This design was run with a modified .lib file in place of the original IHP SG13G2 PDK's. Gate delays, capacitances and power were changed (see the excerpt below), so these are not the results of the original IHP SG13G2. The PDK's .lef, .gds and wire RC files are unchanged.

--- src/rtl/mips_datapath_fetch_pkg.sv ---
// Shared definitions for the MIPS instruction-fetch stage:
// fetch FSM encoding, default widths, the {pc, instr} FIFO entry
// type and the FIFO occupancy-counter width helper.
package mips_datapath_fetch_pkg;

    // Default datapath geometry
    localparam int FETCH_ADDR_W = 32;
    localparam int FETCH_DATA_W = 32;
    localparam int FETCH_DEPTH  = 2;

    // Fetch FSM:
    //   IDLE  - no request outstanding; a request may be issued
    //   WAIT  - one request accepted, its response is still due
    //   DRAIN - request squashed by a redirect; its response is discarded
    typedef enum logic [1:0] {
        ST_IDLE  = 2'd0,
        ST_WAIT  = 2'd1,
        ST_DRAIN = 2'd2
    } fetch_state_e;

    // One buffered fetch result, address in the upper half
    typedef struct packed {
        logic [FETCH_ADDR_W-1:0] pc;
        logic [FETCH_DATA_W-1:0] instr;
    } fetch_entry_t;

    // Occupancy counter must hold 0..DEPTH inclusive
    function automatic int cnt_width(input int depth);
        return $clog2(depth) + 1;
    endfunction

endpackage

--- src/rtl/mips_datapath_fetch_fifo.sv ---
// Small circular FIFO holding fetched {pc, instr} pairs ahead of decode.
// DEPTH must be a power of two (>= 2) so the pointers wrap naturally.
// Clear has priority over push/pop. The caller never pushes when full
// and never pops when empty. Storage is zeroed on reset so the head
// reads as zero straight out of reset.
module mips_datapath_fetch_fifo
    import mips_datapath_fetch_pkg::*;
#(
    parameter int WIDTH = FETCH_ADDR_W + FETCH_DATA_W,
    parameter int DEPTH = FETCH_DEPTH,
    localparam int PTR_W = $clog2(DEPTH),
    localparam int CNT_W = cnt_width(DEPTH)
) (
    input  logic             clock,
    input  logic             resetN,
    input  logic             clear_i,
    input  logic             push_i,
    input  logic [WIDTH-1:0] push_data_i,
    input  logic             pop_i,
    output logic [WIDTH-1:0] head_o,
    output logic [CNT_W-1:0] count_o,
    output logic             full_o,
    output logic             empty_o
);

    logic [WIDTH-1:0] mem_q [DEPTH];
    logic [PTR_W-1:0] wr_ptr_q;
    logic [PTR_W-1:0] rd_ptr_q;
    logic [CNT_W-1:0] count_q;
    logic [CNT_W-1:0] count_d;

    // Occupancy next-state: simultaneous push and pop leaves it unchanged
    always_comb begin
        count_d = count_q;
        case ({push_i, pop_i})
            2'b10:   count_d = count_q + 1'b1;
            2'b01:   count_d = count_q - 1'b1;
            default: ;
        endcase
    end

    // Storage, pointers and occupancy; clear empties the queue in one cycle
    always_ff @(posedge clock or negedge resetN) begin
        if (!resetN) begin
            wr_ptr_q <= '0;
            rd_ptr_q <= '0;
            count_q  <= '0;
            for (int i = 0; i < DEPTH; i++) begin
                mem_q[i] <= '0;
            end
        end else if (clear_i) begin
            wr_ptr_q <= '0;
            rd_ptr_q <= '0;
            count_q  <= '0;
        end else begin
            if (push_i) begin
                mem_q[wr_ptr_q] <= push_data_i;
                wr_ptr_q        <= wr_ptr_q + 1'b1;
            end
            if (pop_i) begin
                rd_ptr_q <= rd_ptr_q + 1'b1;
            end
            count_q <= count_d;
        end
    end

    assign head_o  = mem_q[rd_ptr_q];
    assign count_o = count_q;
    assign full_o  = (count_q == CNT_W'(DEPTH));
    assign empty_o = (count_q == '0);

endmodule

--- src/rtl/mips_datapath_fetch.sv ---
// MIPS instruction-fetch stage, directly downstream of the PC register.
// Issues one instruction-memory read per PC over a valid/ready channel,
// pairs each response with the PC it was fetched from, buffers the pairs
// in a small FIFO ahead of decode and tells the PC when to advance.
// A redirect (flush) squashes buffered entries and any outstanding fetch.
//
// Handshakes: a transfer happens on a cycle where valid & ready are both
// high. memReqValid, once raised, stays high until accepted (the PC is
// held meanwhile, so the address is stable); outValid/outPc/outInstr
// hold while outValid & !outReady. Flush overrides both channels in its
// cycle: no request is issued and no entry is popped or pushed.
//
// Build option MIPS_DATAPATH_FETCH_BYPASS_EN: when defined, a live
// response arriving while the FIFO is empty is shown on the decode side
// in the same cycle, and skips the FIFO entirely if decode takes it.
// When undefined, every response goes through the FIFO (1-cycle latency).
//
// dbgState exposes the fetch FSM state for observation.
module mips_datapath_fetch
    import mips_datapath_fetch_pkg::*;
#(
    parameter int ADDR_W = FETCH_ADDR_W,
    parameter int DATA_W = FETCH_DATA_W,
    parameter int DEPTH  = FETCH_DEPTH
) (
    input  logic              clock,
    input  logic              resetN,
    input  logic [ADDR_W-1:0] pcAddr,
    output logic              pcAdvance,
    input  logic              flush,
    output logic              memReqValid,
    input  logic              memReqReady,
    output logic [ADDR_W-1:0] memReqAddr,
    input  logic              memRespValid,
    input  logic [DATA_W-1:0] memRespData,
    output logic              outValid,
    input  logic              outReady,
    output logic [DATA_W-1:0] outInstr,
    output logic [ADDR_W-1:0] outPc,
    output logic [1:0]        dbgState
);

    localparam int ENTRY_W = ADDR_W + DATA_W;
    localparam int CNT_W   = cnt_width(DEPTH);

    fetch_state_e      state_q;
    logic [ADDR_W-1:0] req_pc_q;

    logic              req_valid;
    logic              req_fire;
    logic              resp_live;
    logic              fifo_push;
    logic              fifo_pop;
    logic              fifo_full;
    logic              fifo_empty;
    logic              fifo_has;
    logic [CNT_W-1:0]  fifo_count;
    logic [ENTRY_W-1:0] fifo_head;
    logic [ENTRY_W-1:0] resp_entry;
    logic              out_valid;
    logic [ADDR_W-1:0] out_pc;
    logic [DATA_W-1:0] out_instr;

    // Response paired with the PC latched when its request was accepted
    assign resp_entry = {req_pc_q, memRespData};

    // Request issue, PC advance, FIFO control and the decode-side view
    always_comb begin
        // Only one request in flight, and only when a FIFO slot is free for
        // its response; resetN gates it so the channel is quiet in reset.
        req_valid = resetN & (state_q == ST_IDLE) & ~flush & ~fifo_full;
        req_fire  = req_valid & memReqReady;

        // A response that will be kept: arrived in WAIT and not squashed
        resp_live = (state_q == ST_WAIT) & memRespValid & ~flush;
        fifo_has  = (fifo_count != '0);
        fifo_pop  = fifo_has & outReady & ~flush;

`ifdef MIPS_DATAPATH_FETCH_BYPASS_EN
        // Empty FIFO: forward the live response straight to decode, and
        // only buffer it when decode does not take it this cycle.
        out_valid = fifo_has | (resp_live & fifo_empty);
        if (fifo_has) begin
            out_pc    = fifo_head[ENTRY_W-1 -: ADDR_W];
            out_instr = fifo_head[DATA_W-1:0];
        end else if (resp_live) begin
            out_pc    = req_pc_q;
            out_instr = memRespData;
        end else begin
            out_pc    = fifo_head[ENTRY_W-1 -: ADDR_W];
            out_instr = fifo_head[DATA_W-1:0];
        end
        fifo_push = resp_live & ~(fifo_empty & outReady);
`else
        // Every live response is buffered; decode always sees the FIFO head
        out_valid = fifo_has;
        out_pc    = fifo_head[ENTRY_W-1 -: ADDR_W];
        out_instr = fifo_head[DATA_W-1:0];
        fifo_push = resp_live;
`endif
    end

    // Fetch FSM plus the request-PC latch captured at each handshake
    always_ff @(posedge clock or negedge resetN) begin
        if (!resetN) begin
            state_q  <= ST_IDLE;
            req_pc_q <= '0;
        end else begin
            if (req_fire) begin
                req_pc_q <= pcAddr;
            end
            case (state_q)
                ST_IDLE: begin
                    if (req_fire) begin
                        state_q <= ST_WAIT;
                    end
                end
                ST_WAIT: begin
                    // A response in the flush cycle is dropped but still
                    // retires the request; otherwise wait it out in DRAIN.
                    if (memRespValid) begin
                        state_q <= ST_IDLE;
                    end else if (flush) begin
                        state_q <= ST_DRAIN;
                    end
                end
                ST_DRAIN: begin
                    if (memRespValid) begin
                        state_q <= ST_IDLE;
                    end
                end
                default: state_q <= ST_IDLE;
            endcase
        end
    end

    mips_datapath_fetch_fifo #(
        .WIDTH (ENTRY_W),
        .DEPTH (DEPTH)
    ) u_fifo (
        .clock       (clock),
        .resetN      (resetN),
        .clear_i     (flush),
        .push_i      (fifo_push),
        .push_data_i (resp_entry),
        .pop_i       (fifo_pop),
        .head_o      (fifo_head),
        .count_o     (fifo_count),
        .full_o      (fifo_full),
        .empty_o     (fifo_empty)
    );

    assign memReqValid = req_valid;
    assign memReqAddr  = pcAddr;
    assign pcAdvance   = req_fire;
    assign outValid    = out_valid;
    assign outPc       = out_pc;
    assign outInstr    = out_instr;
    assign dbgState    = state_q;

endmodule

--- config.mk ---
export PLATFORM = ihp-sg13g2
export DESIGN_NAME = mips_datapath_fetch
export DESIGN_NICKNAME = d
export VERILOG_FILES = /design/src/rtl/mips_datapath_fetch_pkg.sv /design/src/rtl/mips_datapath_fetch_fifo.sv /design/src/rtl/mips_datapath_fetch.sv
export SDC_FILE = /design/constraint.sdc
export NUM_CORES = 1
export LEC_CHECK = 0
export ABC_AREA = 1
export CAP_MARGIN = 20
export CORE_UTILIZATION = 25
export DETAILED_ROUTE_END_ITERATION = 8
export DONT_BUFFER_PORTS = 1
export HOLD_SLACK_MARGIN = 0.08
export LIB_FILES = /design/modified/sg13g2_stdcell_typ_1p20V_25C.lib
export SLEW_MARGIN = 20
export SYNTH_ARGS = -nofsm -noshare
export SYNTH_HDL_FRONTEND = slang
export SYNTH_SLANG_ARGS = --single-unit
export TNS_END_PERCENT = 10
--- constraint.sdc ---
create_clock -name clock -period 0.9 [get_ports clock]
set_input_delay 0.09 -clock clock [delete_from_list [all_inputs] [get_ports clock]]
set_output_delay 0.09 -clock clock [all_outputs]
set_load 0.05 [all_outputs]
--- ihp-sg13g2_excerpts/config.mk ---
# From ihp-sg13g2/config.mk (excerpt)
# A value set with ?= is a default, which the design's own settings replace.
export DONT_USE_CELLS += \
sg13g2_lgcp_1 \
sg13g2_sighold \
sg13g2_slgcp_1 \
sg13g2_dfrbp_2
export CORE_MARGIN ?= 17.5
export PLACE_DENSITY ?= 0.65
export MIN_ROUTING_LAYER    ?= Metal2
export MAX_ROUTING_LAYER    ?= Metal5
--- ihp-sg13g2_excerpts/tech.lef ---
# From ihp-sg13g2/lef/sg13g2_tech.lef (excerpt)
LAYER Metal2
  TYPE ROUTING ;
  DIRECTION VERTICAL ;
  PITCH 0.48 ;
  WIDTH 0.20 ;
END Metal2
LAYER Metal3
  TYPE ROUTING ;
  DIRECTION HORIZONTAL ;
  PITCH 0.42 ;
  WIDTH 0.20 ;
END Metal3
LAYER Metal4
  TYPE ROUTING ;
  DIRECTION VERTICAL ;
  PITCH 0.48 ;
  WIDTH 0.20 ;
END Metal4
LAYER Metal5
  TYPE ROUTING ;
  DIRECTION HORIZONTAL ;
  PITCH 0.42 ;
  WIDTH 0.20 ;
END Metal5
# From ihp-sg13g2/lef/sg13g2_stdcell.lef (excerpt)
SITE CoreSite
  CLASS CORE ;
  SIZE 0.48 BY 3.78 ;
END CoreSite
--- ihp-sg13g2_excerpts/setRC.tcl ---
# From ihp-sg13g2/setRC.tcl (excerpt)
# Resistance in kohm and capacitance in pF, per um of wire. Final timing uses extracted values instead.
set_layer_rc -layer Metal2 -resistance 2.53519E-03 -capacitance 1.69121E-04
set_layer_rc -layer Metal3 -resistance 1.54329E-03 -capacitance 1.82832E-04
set_layer_rc -layer Metal4 -resistance 6.31424E-04 -capacitance 1.66454E-04
set_layer_rc -layer Metal5 -resistance 6.84051E-04 -capacitance 8.57431E-05
set_wire_rc -signal -resistance 2.07259E-03 -capacitance 1.73072E-04
set_wire_rc -clock -resistance 2.48603E-03 -capacitance 1.44812E-04
--- ihp-sg13g2_excerpts/modified/cells.lib ---
/* modified .lib (not the original values) */
/* An excerpt, not the whole library; the values are the modified ones that the flow read. Cells:
   for some kinds of gate, the type with the most instances after synthesis (run 1). It also covers
   part of the worst setup path after layout (run 1). Delay tables are given for some arcs of that
   path, cut to the rows and columns near its slews and loads. Of an arc's conditions, only those
   that set its delay on the path are kept. Further tables are examples, with their first few index
   points only. Other cells, attributes and tables are omitted. */
/* /design/modified/sg13g2_stdcell_typ_1p20V_25C.lib (modified) */
library (sg13g2_stdcell_typ_1p20V_25C) {
  delay_model : table_lookup;
  capacitive_load_unit (1,pf);
  leakage_power_unit : "1pW";
  time_unit : "1ns";
  voltage_unit : "1V";
  nom_voltage : 1.2;
  power_lut_template (POWER_7x7ds1) {
    variable_1 : input_transition_time;
    variable_2 : total_output_net_capacitance;
  }
  lu_table_template (TIMING_DELAY_7x7ds1) {
    variable_1 : input_net_transition;
    variable_2 : total_output_net_capacitance;
  }
  power_lut_template (passive_POWER_7x1ds1) {
    variable_1 : input_transition_time;
  }
  cell (sg13g2_a21oi_1) {
    area : 9.072;
    cell_leakage_power : 99.595;
    pin (Y) {
      direction : "output";
      function : "!((A1*A2)+B1)";
      max_capacitance : 0.3;
      timing () {
        related_pin : "A1";
        timing_sense : negative_unate;
        timing_type : combinational;
        cell_rise (TIMING_DELAY_7x7ds1) {
          index_1 ("0.0186, 0.0966");
          index_2 ("0.001, 0.0234, 0.039");
          values ( \
            "0.0403428, 0.153685, 0.231113", \
            "0.0624771, 0.181599, 0.259392" \
          );
        }
      }
    }
    pin (A1) {
      direction : "input";
      capacitance : 0.00370712;
      rise_capacitance : 0.00367268;
      fall_capacitance : 0.00374156;
    }
    pin (A2) {
      direction : "input";
      capacitance : 0.00375087;
      rise_capacitance : 0.00380786;
      fall_capacitance : 0.00369389;
    }
    pin (B1) {
      direction : "input";
      capacitance : 0.0035403;
      rise_capacitance : 0.00362702;
      fall_capacitance : 0.00345358;
    }
  }
  cell (sg13g2_buf_1) {
    area : 7.2576;
    cell_leakage_power : 165.475;
    pin (X) {
      direction : "output";
      function : "A";
      max_capacitance : 0.3;
    }
    pin (A) {
      direction : "input";
      capacitance : 0.00282924;
      rise_capacitance : 0.00286591;
      fall_capacitance : 0.00279256;
    }
  }
  cell (sg13g2_buf_16) {
    area : 45.36;
    pin (X) {
      direction : "output";
      function : "A";
      max_capacitance : 4.8;
      timing () {
        related_pin : "A";
        timing_sense : positive_unate;
        timing_type : combinational;
        cell_rise (TIMING_DELAY_7x7ds1) {
          index_1 ("0.0186, 0.0966");
          index_2 ("0.001, 0.3744");
          values ( \
            "0.051492, 0.119547", \
            "0.0861212, 0.155274" \
          );
        }
      }
    }
    pin (A) {
      direction : "input";
      capacitance : 0.0213124;
      rise_capacitance : 0.0216697;
      fall_capacitance : 0.020955;
    }
  }
  cell (sg13g2_buf_8) {
    area : 23.5872;
    pin (X) {
      direction : "output";
      function : "A";
      max_capacitance : 2.4;
      timing () {
        related_pin : "A";
        timing_sense : positive_unate;
        timing_type : combinational;
        cell_rise (TIMING_DELAY_7x7ds1) {
          index_1 ("0.0186, 0.0966");
          index_2 ("0.001, 0.1872, 0.312");
          values ( \
            "0.0514008, 0.118414, 0.158772", \
            "0.0861842, 0.154279, 0.1945" \
          );
        }
      }
    }
    pin (A) {
      direction : "input";
      capacitance : 0.0107072;
      rise_capacitance : 0.0108861;
      fall_capacitance : 0.0105284;
    }
  }
  cell (sg13g2_dfrbpq_1) {
    area : 48.9888;
    cell_leakage_power : 694.302;
    pin (Q) {
      direction : "output";
      function : "IQ";
      max_capacitance : 0.3;
    }
    pin (CLK) {
      direction : "input";
      capacitance : 0.00282507;
      rise_capacitance : 0.00302874;
      fall_capacitance : 0.00258746;
      internal_power () {
        rise_power (passive_POWER_7x1ds1) {
          index_1 ("0.0186, 0.0966, 0.174");
          values ( \
            "0.0130352, 0.0125794, 0.0126105" \
          );
        }
      }
    }
    pin (D) {
      direction : "input";
      capacitance : 0.00144801;
      rise_capacitance : 0.00143772;
      fall_capacitance : 0.00145831;
    }
    pin (RESET_B) {
      direction : "input";
      capacitance : 0.00518839;
      rise_capacitance : 0.00519852;
      fall_capacitance : 0.00517995;
    }
    ff (IQ,IQN) {
      clear : "RESET_B'";
      clocked_on : "CLK";
      next_state : "D";
    }
  }
  cell (sg13g2_dfrbpq_2) {
    area : 50.8032;
    pin (Q) {
      direction : "output";
      function : "IQ";
      max_capacitance : 0.6;
      timing () {
        related_pin : "CLK";
        timing_sense : non_unate;
        timing_type : rising_edge;
        cell_rise (TIMING_DELAY_7x7ds1) {
          index_1 ("0.0186, 0.0966");
          index_2 ("0.001, 0.0468, 0.078, 0.1296");
          values ( \
            "0.095463, 0.13637, 0.161198, 0.202015", \
            "0.116866, 0.157767, 0.182577, 0.223447" \
          );
        }
      }
    }
    pin (CLK) {
      direction : "input";
      capacitance : 0.00283464;
      rise_capacitance : 0.00303865;
      fall_capacitance : 0.00259662;
    }
    pin (D) {
      direction : "input";
      capacitance : 0.00145175;
      rise_capacitance : 0.0014416;
      fall_capacitance : 0.0014619;
    }
    pin (RESET_B) {
      direction : "input";
      capacitance : 0.00523333;
      rise_capacitance : 0.0052439;
      fall_capacitance : 0.00522453;
    }
    ff (IQ,IQN) {
      clear : "RESET_B'";
      clocked_on : "CLK";
      next_state : "D";
    }
  }
  cell (sg13g2_inv_1) {
    area : 5.4432;
    cell_leakage_power : 59.853;
    pin (Y) {
      direction : "output";
      function : "!(A)";
      max_capacitance : 0.3;
      timing () {
        related_pin : "A";
        timing_sense : negative_unate;
        timing_type : combinational;
        cell_rise (TIMING_DELAY_7x7ds1) {
          index_1 ("0.0186, 0.0966");
          index_2 ("0.001, 0.0234");
          values ( \
            "0.0111049, 0.0458443", \
            "0.02151, 0.0687847" \
          );
        }
      }
    }
    pin (A) {
      direction : "input";
      capacitance : 0.00335492;
      rise_capacitance : 0.00341546;
      fall_capacitance : 0.00329438;
    }
  }
  cell (sg13g2_mux2_1) {
    area : 18.144;
    cell_leakage_power : 285.753;
    pin (X) {
      direction : "output";
      function : "(!S*A0)+(S*A1)";
      max_capacitance : 0.3;
      internal_power () {
        related_pin : "S";
        rise_power (POWER_7x7ds1) {
          index_1 ("0.0186, 0.0966");
          index_2 ("0.001, 0.0234, 0.039");
          values ( \
            "0.00907677, 0.00945737, 0.00948487", \
            "0.00898543, 0.00934673, 0.00940513" \
          );
        }
      }
    }
    pin (A0) {
      direction : "input";
      capacitance : 0.00247469;
      rise_capacitance : 0.00251248;
      fall_capacitance : 0.00243689;
    }
    pin (A1) {
      direction : "input";
      capacitance : 0.0025673;
      rise_capacitance : 0.00260494;
      fall_capacitance : 0.00252966;
    }
    pin (S) {
      direction : "input";
      capacitance : 0.00449478;
      rise_capacitance : 0.00453597;
      fall_capacitance : 0.00445359;
    }
  }
  cell (sg13g2_mux2_2) {
    area : 19.9584;
    pin (X) {
      direction : "output";
      function : "(!S*A0)+(S*A1)";
      max_capacitance : 0.6;
      timing () {
        related_pin : "S";
        timing_sense : negative_unate;
        timing_type : combinational;
        when : "(A0 * !A1)";
        cell_fall (TIMING_DELAY_7x7ds1) {
          index_1 ("0.0186, 0.0966");
          index_2 ("0.0468, 0.078, 0.1296");
          values ( \
            "0.128819, 0.149359, 0.181414", \
            "0.146968, 0.167402, 0.199485" \
          );
        }
      }
    }
    pin (A0) {
      direction : "input";
      capacitance : 0.00246715;
      rise_capacitance : 0.00250228;
      fall_capacitance : 0.00243201;
    }
    pin (A1) {
      direction : "input";
      capacitance : 0.00255899;
      rise_capacitance : 0.00259424;
      fall_capacitance : 0.00252374;
    }
    pin (S) {
      direction : "input";
      capacitance : 0.00448754;
      rise_capacitance : 0.00452885;
      fall_capacitance : 0.00444622;
    }
  }
  cell (sg13g2_nand2_1) {
    area : 7.2576;
    cell_leakage_power : 75.5584;
    pin (Y) {
      direction : "output";
      function : "!(A*B)";
      max_capacitance : 0.3;
      timing () {
        related_pin : "A";
        timing_sense : negative_unate;
        timing_type : combinational;
        cell_rise (TIMING_DELAY_7x7ds1) {
          index_1 ("0.0186, 0.0966");
          index_2 ("0.001, 0.0234, 0.039");
          values ( \
            "0.0134036, 0.0512476, 0.0767566", \
            "0.0257863, 0.0764127, 0.102832" \
          );
        }
      }
    }
    pin (A) {
      direction : "input";
      capacitance : 0.00265506;
      rise_capacitance : 0.00269343;
      fall_capacitance : 0.00261668;
    }
    pin (B) {
      direction : "input";
      capacitance : 0.00273987;
      rise_capacitance : 0.00284835;
      fall_capacitance : 0.00263138;
    }
  }
  cell (sg13g2_nor2_1) {
    area : 7.2576;
    cell_leakage_power : 100.337;
    pin (Y) {
      direction : "output";
      function : "!(A+B)";
      max_capacitance : 0.3;
      timing () {
        related_pin : "A";
        timing_sense : negative_unate;
        timing_type : combinational;
        cell_rise (TIMING_DELAY_7x7ds1) {
          index_1 ("0.0186, 0.0966, 0.174");
          index_2 ("0.001, 0.0234, 0.039");
          values ( \
            "0.0218129, 0.0899168, 0.136602", \
            "0.0341175, 0.106101, 0.152943", \
            "0.0408034, 0.120222, 0.167662" \
          );
        }
      }
      internal_power () {
        related_pin : "B";
        rise_power (POWER_7x7ds1) {
          index_1 ("0.0186, 0.0966");
          index_2 ("0.001, 0.0234");
          values ( \
            "0.00337084, 0.00400132", \
            "0.00324495, 0.00361909" \
          );
        }
      }
    }
    pin (A) {
      direction : "input";
      capacitance : 0.00322312;
      rise_capacitance : 0.00319291;
      fall_capacitance : 0.00325333;
    }
    pin (B) {
      direction : "input";
      capacitance : 0.0030942;
      rise_capacitance : 0.00317234;
      fall_capacitance : 0.00301606;
    }
  }
  cell (sg13g2_o21ai_1) {
    area : 9.072;
    cell_leakage_power : 112.71;
    pin (Y) {
      direction : "output";
      function : "!((A1+A2)*B1)";
      max_capacitance : 0.3;
      timing () {
        related_pin : "A1";
        timing_sense : negative_unate;
        timing_type : combinational;
        cell_rise (TIMING_DELAY_7x7ds1) {
          index_1 ("0.0186, 0.0966, 0.174");
          index_2 ("0.001, 0.0234");
          values ( \
            "0.0507995, 0.169957", \
            "0.0724647, 0.194584", \
            "0.0865518, 0.215661" \
          );
        }
      }
    }
    pin (A1) {
      direction : "input";
      capacitance : 0.00407958;
      rise_capacitance : 0.00419166;
      fall_capacitance : 0.00396749;
    }
    pin (A2) {
      direction : "input";
      capacitance : 0.00404213;
      rise_capacitance : 0.00426832;
      fall_capacitance : 0.00381593;
    }
    pin (B1) {
      direction : "input";
      capacitance : 0.00388365;
      rise_capacitance : 0.00399254;
      fall_capacitance : 0.00377476;
    }
  }
}
(results with the modified .lib)
The excerpt's cells in the synthesized netlist (run 1)
{"cell": "nor2_1", "n": 245, "area_um2": 1778.1}
{"cell": "dfrbpq_1", "n": 166, "area_um2": 8132.1}
{"cell": "a21oi_1", "n": 96, "area_um2": 870.9}
{"cell": "inv_1", "n": 72, "area_um2": 391.9}
{"cell": "mux2_1", "n": 64, "area_um2": 1161.2}
{"cell": "buf_1", "n": 32, "area_um2": 232.2}
{"cell": "buf_8", "n": 29, "area_um2": 684.0}
{"cell": "nand2_1", "n": 10, "area_um2": 72.6}
{"cell": "buf_16", "n": 6, "area_um2": 272.2}
{"cell": "o21ai_1", "n": 4, "area_um2": 36.3}
{"cell": "types not in the excerpt (10)", "n": 54, "area_um2": 665.9}
{"cell": "total", "n": 778, "area_um2": 14297.5}

Worst setup path after layout (run 1), arc by arc
Loads are pin plus wire capacitance. Wire resistance can move a delay away from a plain table lookup.
{"block": "layout_path_start", "kind": "flip-flop to output port", "launch_clk_at_ns": 0.3618}
{"cell": "dfrbpq_2", "pins": "CLK to Q", "edge_in_out": "rise to rise", "input_wire_delay_ns": 0.0000, "input_slew_ns": 0.0242, "fanout": 7, "output_load_pF": 0.0743, "arc_delay_ns": 0.1590, "t_out_ns": 0.5208}
{"cell": "buf_16", "pins": "A to X", "edge_in_out": "rise to rise", "input_wire_delay_ns": 0.0009, "input_slew_ns": 0.0895, "fanout": 8, "output_load_pF": 0.1267, "arc_delay_ns": 0.1040, "t_out_ns": 0.6256}
{"cell": "buf_8", "pins": "A to X", "edge_in_out": "rise to rise", "input_wire_delay_ns": 0.0039, "input_slew_ns": 0.0433, "fanout": 8, "output_load_pF": 0.0491, "arc_delay_ns": 0.0796, "t_out_ns": 0.7091}
{"cell": "mux2_2", "pins": "S to X", "edge_in_out": "rise to fall", "input_wire_delay_ns": 0.0006, "input_slew_ns": 0.0342, "fanout": 1, "output_load_pF": 0.0605, "arc_delay_ns": 0.1404, "t_out_ns": 0.8502}
{"block": "layout_capture", "arrival_ns": 0.8519, "required_ns": 0.8100, "slack_ns": -0.0419}

(results with the modified .lib)
==> run metrics, run 1 <==
simple logic cell fraction of the synthesized area 13.81%; Syn Nets 848; final hold violations 126; Die X 274.1 um; First DRT Iteration DRCs 177; Metal4 WL post-DR 98 um; Pint 25.41 mW; clock network power share 21.5%; largest family of logic cells by synthesized area simple AND/OR/NAND/NOR gates; critical path required time 0.81 ns; Final ANT Viol Nets 0; VDD IR max 9306 uV; reg-to-reg startpoint dbgState[1]; crit-path cells buf_16, buf_8, mux2_2; synthesized area 14300 um^2; Antenna Cells 0; port bufs 0; Metal3 wire length 12850 um; global-route Metal3 utilization 8.123%; Taps Inserted 0; Slew headroom 88.39%; drt via density 5.890; io pins 171; ys flop type dfrbpq_1; grt Metal4 use 0.01134%; Compound-Gate Fraction of Synth Area 9.391%; GR Util All Layers 4.916%; YS warnings 1; Yosys top cell area share 56.88%; largest net degree at the start of global routing 168; DR pass1 iterations 5; sequential area share after synthesis 56.88%; Setup TNS -1.523 ns; crit path launch u_fifo.rd_ptr_q; CTS root buffer buf_8; row cnt 62; Reg-to-Reg End u_fifo.mem_q[3]; family with the most delay on the worst path buffers and inverters; DIE AREA 75160 um^2; DP Worst Slack -0.1304 ns; Starting Density 25.57%; RD Place Congestion 0.5138; failing checks negative hold slack, max-fanout violations, negative setup slack; Metal2 Use GR 11.90%; Pwr Density 2040 nW/um^2; final worst path period share 104.7%; max cap viols 0; Crit Path Class flip-flop to output pin; RSZ-0062 raised after global routing true; DP HPWL 19660 um; CP max stage delay 0.16 ns; Mean Syn Cell Area 18.38 um^2; Sequential Power Share 51.2%; Layout area overhead 20.37%; Seq cells post-synth 166; Synth Instances 778; initial antenna violation count 2; final net count 982; Combinational Power Share 27.3%; CP Launch Type flip-flop; routed len/inst 30.65 um; Max Root-Sink Buffers 3; Slowest-stage cell, CP dfrbpq_2; area leader, netlist dfrbpq_1; Area contributors post-synth dfrbpq_1, nor2_1, mux2_1; data arrival time of the worst path 0.85 ns; worst-margin pin slew 0.2911 ns; layout cell share with drive strength beyond 1 22.05%; final setup fails 52; Pwr Total 35.11 mW; layer with the highest usage Metal2; CTS tree built; net switching power 9.699 mW; CTS Buf Count 49; first-pass GRT wire length 42570 um; final worst slack -0.04186 ns; synth unique cells 20; Worst setup EP type output pin; DRC errors left 0; status finished, violations left; max-fanout violation count 2; Final Critical Period 0.9419 ns; Core ar. 55910 um^2; XOR/XNOR share of the synthesized area 0%; Sw Ratio 27.62%; Reg2Reg Depth 8; worst min path class input pin to async pin; maximum operating frequency 1062 MHz; Worst Clk Skew 0.006286 ns; GRT overflow 0; Buffers & Inverters on Critical Path 2; Final Slew Violations 0; proportion of synthesized area in mux cells 8.122%; via count 5395; WL final 28070 um; H-tree depth 5; Die Y 274.1 um; wl on Metal2 15080 um; FF-to-FF setup slack 0.09 ns; register clock-pin slew on the reported worst setup and hold paths 0.02 ns; Clk Latency, worst-skew pair 0.37 ns; vias in the first global route 5872; P_leak 3962 nW; final hold slack -0.1764 ns; Num Clock Sinks 166; crit-path max FO 8
cell families after synthesis:
logic type / count (synthesis)
simple gates: 268
flops: 166
mux: 64
buf+inv: 150
compound gates: 130
timing repair:
action	4_1_cts	5_1_grt
setup buffers	6	1
endpoints found under the setup margin	79	84
hold buffers	71	4
gates cloned	0	0
gates resized for setup	92	12
hold endpoints to repair	284	43
how the worst max path moves through the flow:
stage                              endpoint  slack (ns)  depth (start not counted)
after floorplan           u_fifo.mem_q[100]        0.17                          7
after global placement         req_pc_q[13]        0.05                          7
after detailed placement   u_fifo.mem_q[38]       -0.13                          8
after CTS                         outPc[14]       -0.09                          3
after global routing              outPc[22]       -0.11                          3
final                             outPc[25]       -0.04                          3
routing by layer:
| metal | share of wire, % | vias to the layer above |
|---|---|---|
| Metal5 | 0.16 | - |
| Metal2 | 54 | 2509 |
| Metal3 | 46 | 30 |
| Metal1 | - | 2850 |
| Metal4 | 0.35 | 6 |
layout make-up:
cell class / count / area, um^2
Fill cell: 3602 / 38700
Sequential cell: 166 / 8134
Timing Repair Buffer: 159 / 2511
Clock buffer: 55 / 1548
Inverter: 74 / 406.4
Multi-Input combinational cell: 462 / 4610
layout by cell type, fill, tap and decap left out:
cell | netlist | routed
nor2_1 | 245 | 244
nand2_1 | 10 | 10
nor2b_2 | 1 | 1
mux2_2 | 0 | 61
buf_8 | 29 | 55
inv_2 | 2 | 2
dfrbpq_2 | 0 | 1
nor3_1 | 4 | 3
mux2_1 | 64 | 3
dlygate4sd3_1 | 0 | 72
dfrbpq_1 | 166 | 165
buf_16 | 6 | 23
nor3_2 | 0 | 1
nor2b_1 | 4 | 4
nor2_2 | 1 | 2
buf_2 | 7 | 19
a21oi_2 | 30 | 32
nand2b_1 | 1 | 1
nand3_1 | 2 | 2
inv_1 | 72 | 72
buf_1 | 32 | 39
dlygate4sd2_1 | 0 | 1
o21ai_1 | 4 | 4
a21oi_1 | 96 | 94
buf_4 | 2 | 5
flip-flops by register name, indices dropped and copies added (netlist names):
signal	cells
dbgState	2
req_pc_q	32
u_fifo.wr_ptr_q	1
u_fifo.count_o	2
u_fifo.mem_q	128
u_fifo.rd_ptr_q	1
synth_stat cells (6+ instances only):
cell	number
buf_8	29
inv_1	72
buf_16	6
buf_2	7
nand2_1	10
a21oi_1	96
buf_1	32
dfrbpq_1	166
mux2_1	64
a21oi_2	30
nor2_1	245
power by group through the flow:
stage / registers (mW) / clock network (mW) / logic [mW]
2_1_floorplan: 17.8 / 0 / 7.55
3_3_place_gp: 18.0 / 0 / 8.63
3_5_place_dp: 18.0 / 0 / 8.74
4_1_cts: 18.0 / 7.69 / 9.60
5_1_grt: 18.2 / 8.02 / 10.3
6_report: 18.0 / 7.55 / 9.58
worst register-to-register path, stage delays in order (launching register included):
cell,delay (ns)
dfrbpq_1,0.11
inv_2,0.02
nand3_1,0.11
nor2_2,0.13
buf_8,0.11
buf_8,0.08
buf_4,0.11
nor2_1,0.02
a21oi_1,0.05
stage by stage:
stage               utilization, %  std cells  area (um^2)
finish                       30.78        916        17210
global route                 30.78        916        17210
CTS                          30.44        911        17020
detailed placement           24.85        779        13890
global placement             24.82        777        13880
floorplan                        -        778        14300
No activity file was read; power rests on OpenSTA's default activity.
==> run 2, diff against run 1 <==
CELL_PAD_IN_SITES_DETAIL_PLACEMENT = 1   (was default)
CELL_PAD_IN_SITES_GLOBAL_PLACEMENT = 2   (was default)
CORE_UTILIZATION = 42   (was 25)
PLACE_DENSITY_LB_ADDON = 0.1   (was default)
(results with the modified .lib)
==> run metrics, run 2 (synthesis gave the netlist of run 1 again) <==
worst-margin pin slew 0.2772 ns; worst min path class input pin to async pin; final hold violations 117; Worst setup EP type output pin; First DRT Iteration DRCs 125; final worst slack -0.06206 ns; Largest Register u_fifo.mem_q; GRT overflow 0; row cnt 48; CP max stage delay 0.18 ns; Starting Density 42.86%; Reg-to-Reg End req_pc_q[31]; final setup fails 62; Antenna Cells 0; io pins 171; vias in the first global route 6049; CTS root buffer buf_8; Worst Clk Skew 0.007900 ns; RSZ-0062 raised after global routing true; DIE AREA 48180 um^2; CTS tree built; RD Place Congestion 0.5184; Pwr Density 2044 nW/um^2; Crit Path Class flip-flop to output pin; data arrival time of the worst path 0.87 ns; Buffers & Inverters on Critical Path 2; Setup TNS -2.920 ns; crit-path cells buf_8, buf_2, mux2_2; failing checks negative hold slack, max-fanout violations, negative setup slack; port bufs 0; register clock-pin slew on the reported worst setup and hold paths 0.03 ns; critical path required time 0.81 ns; Num Clock Sinks 166; Clk Latency, worst-skew pair 0.37 ns; Pwr Total 34.71 mW; Core ar. 33360 um^2; crit-path max FO 8; GR Util All Layers 7.467%; CTS Buf Count 49; reg-to-reg startpoint dbgState[1]; P_leak 1674 nW; Slew headroom 88.94%; Final Slew Violations 0; VDD IR max 95050 uV; Slowest-stage cell, CP dfrbpq_2; commonest non-fill, non-tap cells in the layout nor2_1, dfrbpq_1, a21oi_1; final worst path period share 106.9%; max reg flops 128; Final ANT Viol Nets 0; area of placed instances 13820 um^2; family with the most delay on the worst path buffers and inverters; Taps Inserted 0; status finished, violations left; FF-to-FF setup slack 0.05 ns; Die Y 219.5 um; max-fanout violation count 2; Final Critical Period 0.9621 ns; commonest non-fill, non-tap cell in the layout nor2_1; largest net degree at the start of global routing 168; drt via density 5.842; DP HPWL 18990 um; via count 5340; Layout area overhead 18.76%; Final Cell Area 16980 um^2; DRC errors left 0; initial antenna violation count 0; layout cell share with drive strength beyond 1 18.71%; H-tree depth 5; first-pass GRT wire length 41570 um; routed len/inst 29.39 um; WL final 26870 um; Die X 219.5 um; CP Launch Type flip-flop; Reg2Reg Depth 7; DR pass1 iterations 4; max cap viols 0; Max Root-Sink Buffers 3; final net count 980; largest registers u_fifo.mem_q x128, req_pc_q x32; final hold slack -0.1780 ns; maximum operating frequency 1039 MHz
[run 2: cell count changes in the layout (fill, tap and decap cells not counted)]
cell	previous run	this run
buf_2	19	18
mux2_2	61	36
buf_8	55	48
nor2_2	2	4
buf_16	23	21
buf_4	5	7
nor2_1	244	242
buf_1	39	45
mux2_1	3	28
[run 2: worst register-to-register path, stage delays in order (launching register included)]
cell	delay (ns)
dfrbpq_1	0.12
nor2_1	0.05
nand2_1	0.06
nor3_2	0.10
inv_2	0.08
nor2_1	0.03
dlygate4sd3_1	0.33
nor2_1	0.02
[run 2: cell type report]
class,instances,area [um^2]
inverters,74,406.4
fillers,2035,16380
clock buffers,55,1548
flip-flops and latches,166,8134
multi-input cells,462,4572
repair buffers,157,2319
[run 2: report_power, final]
part	total [mW]	internal [mW]	switching (mW)
clock network	7.48	4.82	2.66
logic	9.25	3.48	5.78
registers	18.0	16.9	1.07
[run 2: through the flow]
step	utilization, %	hold slack (ns)	setup WS, ns	cells
floorplan	-	0.1209	0.1729	778
global placement	41.44	0.1287	0.02609	778
detailed placement	41.44	0.1275	0.02826	778
CTS	50.10	-0.2020	-0.08574	906
global route	50.90	-0.09421	-0.1179	914
finish	50.90	-0.1780	-0.06206	914
[run 2: what timing repair did]
action / 4_1_cts / 5_1_grt
setup buffers: 1 / 5
setup endpoints to repair: 64 / 65
gates cloned: 0 / 0
hold buffers: 72 / 3
pin swaps: 0 / 2
endpoints found under the hold margin: 287 / 49
resized for setup: 52 / 15
[run 2: worst max path at each step]
stage,from,end,cells past startpoint
after floorplan,dbgState[0],u_fifo.mem_q[100],7
after global placement,resetN,req_pc_q[16],7
after detailed placement,resetN,req_pc_q[23],7
after CTS,u_fifo.rd_ptr_q,outPc[14],3
after global routing,u_fifo.rd_ptr_q,outPc[25],3
final,u_fifo.rd_ptr_q,outInstr[13],3
[run 2: per-layer routing]
layer | GRT usage [%] | vias to the layer above | wire length, um
Metal1 | - | 2851 | -
Metal2 | 18.57 | 2475 | 14670
Metal3 | 11.94 | 14 | 12150
Metal4 | 0.03651 | 0 | 46
Metal5 | 0 | - | 0
==> run 3, diff against run 2 <==
GPL_ROUTABILITY_DRIVEN = 0   (was default)
SETUP_SLACK_MARGIN = 0.02   (was default)
(results with the modified .lib)
==> run metrics, run 3 (synthesis gave the netlist of run 1 again) <==
CTS tree built; Taps Inserted 0; Final ANT Viol Nets 0; final hold violations 166; final worst slack -0.05982 ns; Pint 25.20 mW; Max Root-Sink Buffers 3; commonest non-fill, non-tap cell in the layout nor2_1; Sw Ratio 27.39%; DP Worst Slack 0.02826 ns; Pwr Total 34.70 mW; grt Metal4 use 0.03651%; final hold slack -0.1767 ns; Slew headroom 88.94%; Setup TNS -2.783 ns; VDD IR max 22440 uV; CTS root buffer buf_8; largest registers u_fifo.mem_q x128, req_pc_q x32; Final Critical Period 0.9598 ns; GRT overflow 0; Pwr Density 2050 nW/um^2; Layout area overhead 18.41%; crit-path max FO 8; status finished, violations left; worst-margin pin slew 0.2773 ns; DR pass1 iterations 4; max reg flops 128; DRC errors left 0; worst min path class input pin to async pin; Worst Clk Skew 0.008001 ns; global-route Metal3 utilization 11.94%; port bufs 0; Num Clock Sinks 166; commonest non-fill, non-tap cells in the layout nor2_1, dfrbpq_1, a21oi_1; Combinational Power Share 26.7%; H-tree depth 5; Antenna Cells 0; DP HPWL 18990 um; Die Y 219.5 um; Starting Density 42.86%; Largest Register u_fifo.mem_q; WL final 26900 um; Core ar. 33360 um^2; failing checks negative hold slack, max-fanout violations, negative setup slack; via count 5360; Clk Latency, worst-skew pair 0.37 ns; final net count 978; register clock-pin slew on the reported worst setup and hold paths 0.03 ns; filler instances 2035; maximum operating frequency 1042 MHz; row cnt 48; net switching power 9.507 mW; initial antenna violation count 0; First DRT Iteration DRCs 130; Final Slew Violations 0; io pins 171; P_leak 1677 nW; max cap viols 0; max-fanout violation count 2; Post-Route Utilization 50.76%; Crit Path Class flip-flop to output pin; Metal2 Use GR 18.57%; DIE AREA 48180 um^2; data arrival time of the worst path 0.87 ns; routed len/inst 29.50 um; drt via density 5.877; Sequential Power Share 51.8%; largest net degree at the start of global routing 168; layer with the highest usage Metal2; critical path required time 0.81 ns; final setup fails 62; layout cell share with drive strength beyond 1 18.75%; RSZ-0062 raised after global routing true; CP Launch Type flip-flop; vias in the first global route 6049; GR Util All Layers 7.467%; first-pass GRT wire length 41570 um; final worst path period share 106.6%; clock network power share 21.5%; Worst setup EP type output pin; Die X 219.5 um; CTS Buf Count 49
[run 3: cell count changes in the layout (fill, tap and decap cells not counted), sizes merged]
cell / before / now
buf: 139 / 138
dlygate4sd3: 72 / 71
[run 3: power groups by stage]
stage / registers (mW) / logic (mW) / clock network (mW)
2_1_floorplan: 17.8 / 7.55 / 0
3_3_place_gp: 18.0 / 8.49 / 0
3_5_place_dp: 18.0 / 8.68 / 0
4_1_cts: 18.0 / 9.22 / 7.59
5_1_grt: 18.2 / 9.97 / 7.93
6_report: 18.0 / 9.25 / 7.48
[run 3: critical path, stage by stage, from the launching register on]
cell and delay (ns):
dfrbpq_2 0.18, buf_8 0.11, buf_2 0.08, mux2_2 0.14
[run 3: per-stage QoR]
stage,std cells,area [um^2]
finish,912,16930
global route,912,16930
CTS,906,16710
detailed placement,778,13820
global placement,778,13820
floorplan,778,14300
[run 3: final timing paths]
kind                                      start                end  slack, ns  cells past startpoint
worst max-delay path            u_fifo.rd_ptr_q       outInstr[13]      -0.06                      3
worst min-delay path                     resetN       req_pc_q[11]      -0.18                      0
worst max register to register      dbgState[1]       req_pc_q[31]       0.05                      7
worst min register to register      req_pc_q[8]        req_pc_q[8]       0.16                      2
max in group asynchronous                resetN   u_fifo.mem_q[91]       0.95                      1
min in group clock                        flush  u_fifo.count_o[1]       0.06                      4
[run 3: cell type report]
| class | count | area [um^2] | area share [%] |
|---|---|---|---|
| Timing Repair Buffer | 155 | 2270 | 13.41 |
| Inverter | 74 | 406.4 | 2.401 |
| Clock buffer | 55 | 1548 | 9.142 |
| Sequential cell | 166 | 8134 | 48.04 |
| Multi-Input combinational cell | 462 | 4572 | 27.01 |
[run 3: layer usage]
layer	part of all wire (%)	wire [um]
Metal5	0	0
Metal4	0.22	60
Metal3	45	12190
Metal2	54	14650
[run 3: timing repair]
item,in CTS,in global routing
endpoints found under the setup margin,65,71
resized for setup,52,18
hold buffers,72,1
pin swaps,0,3
endpoints found under the hold margin,287,49
setup buffers,1,5
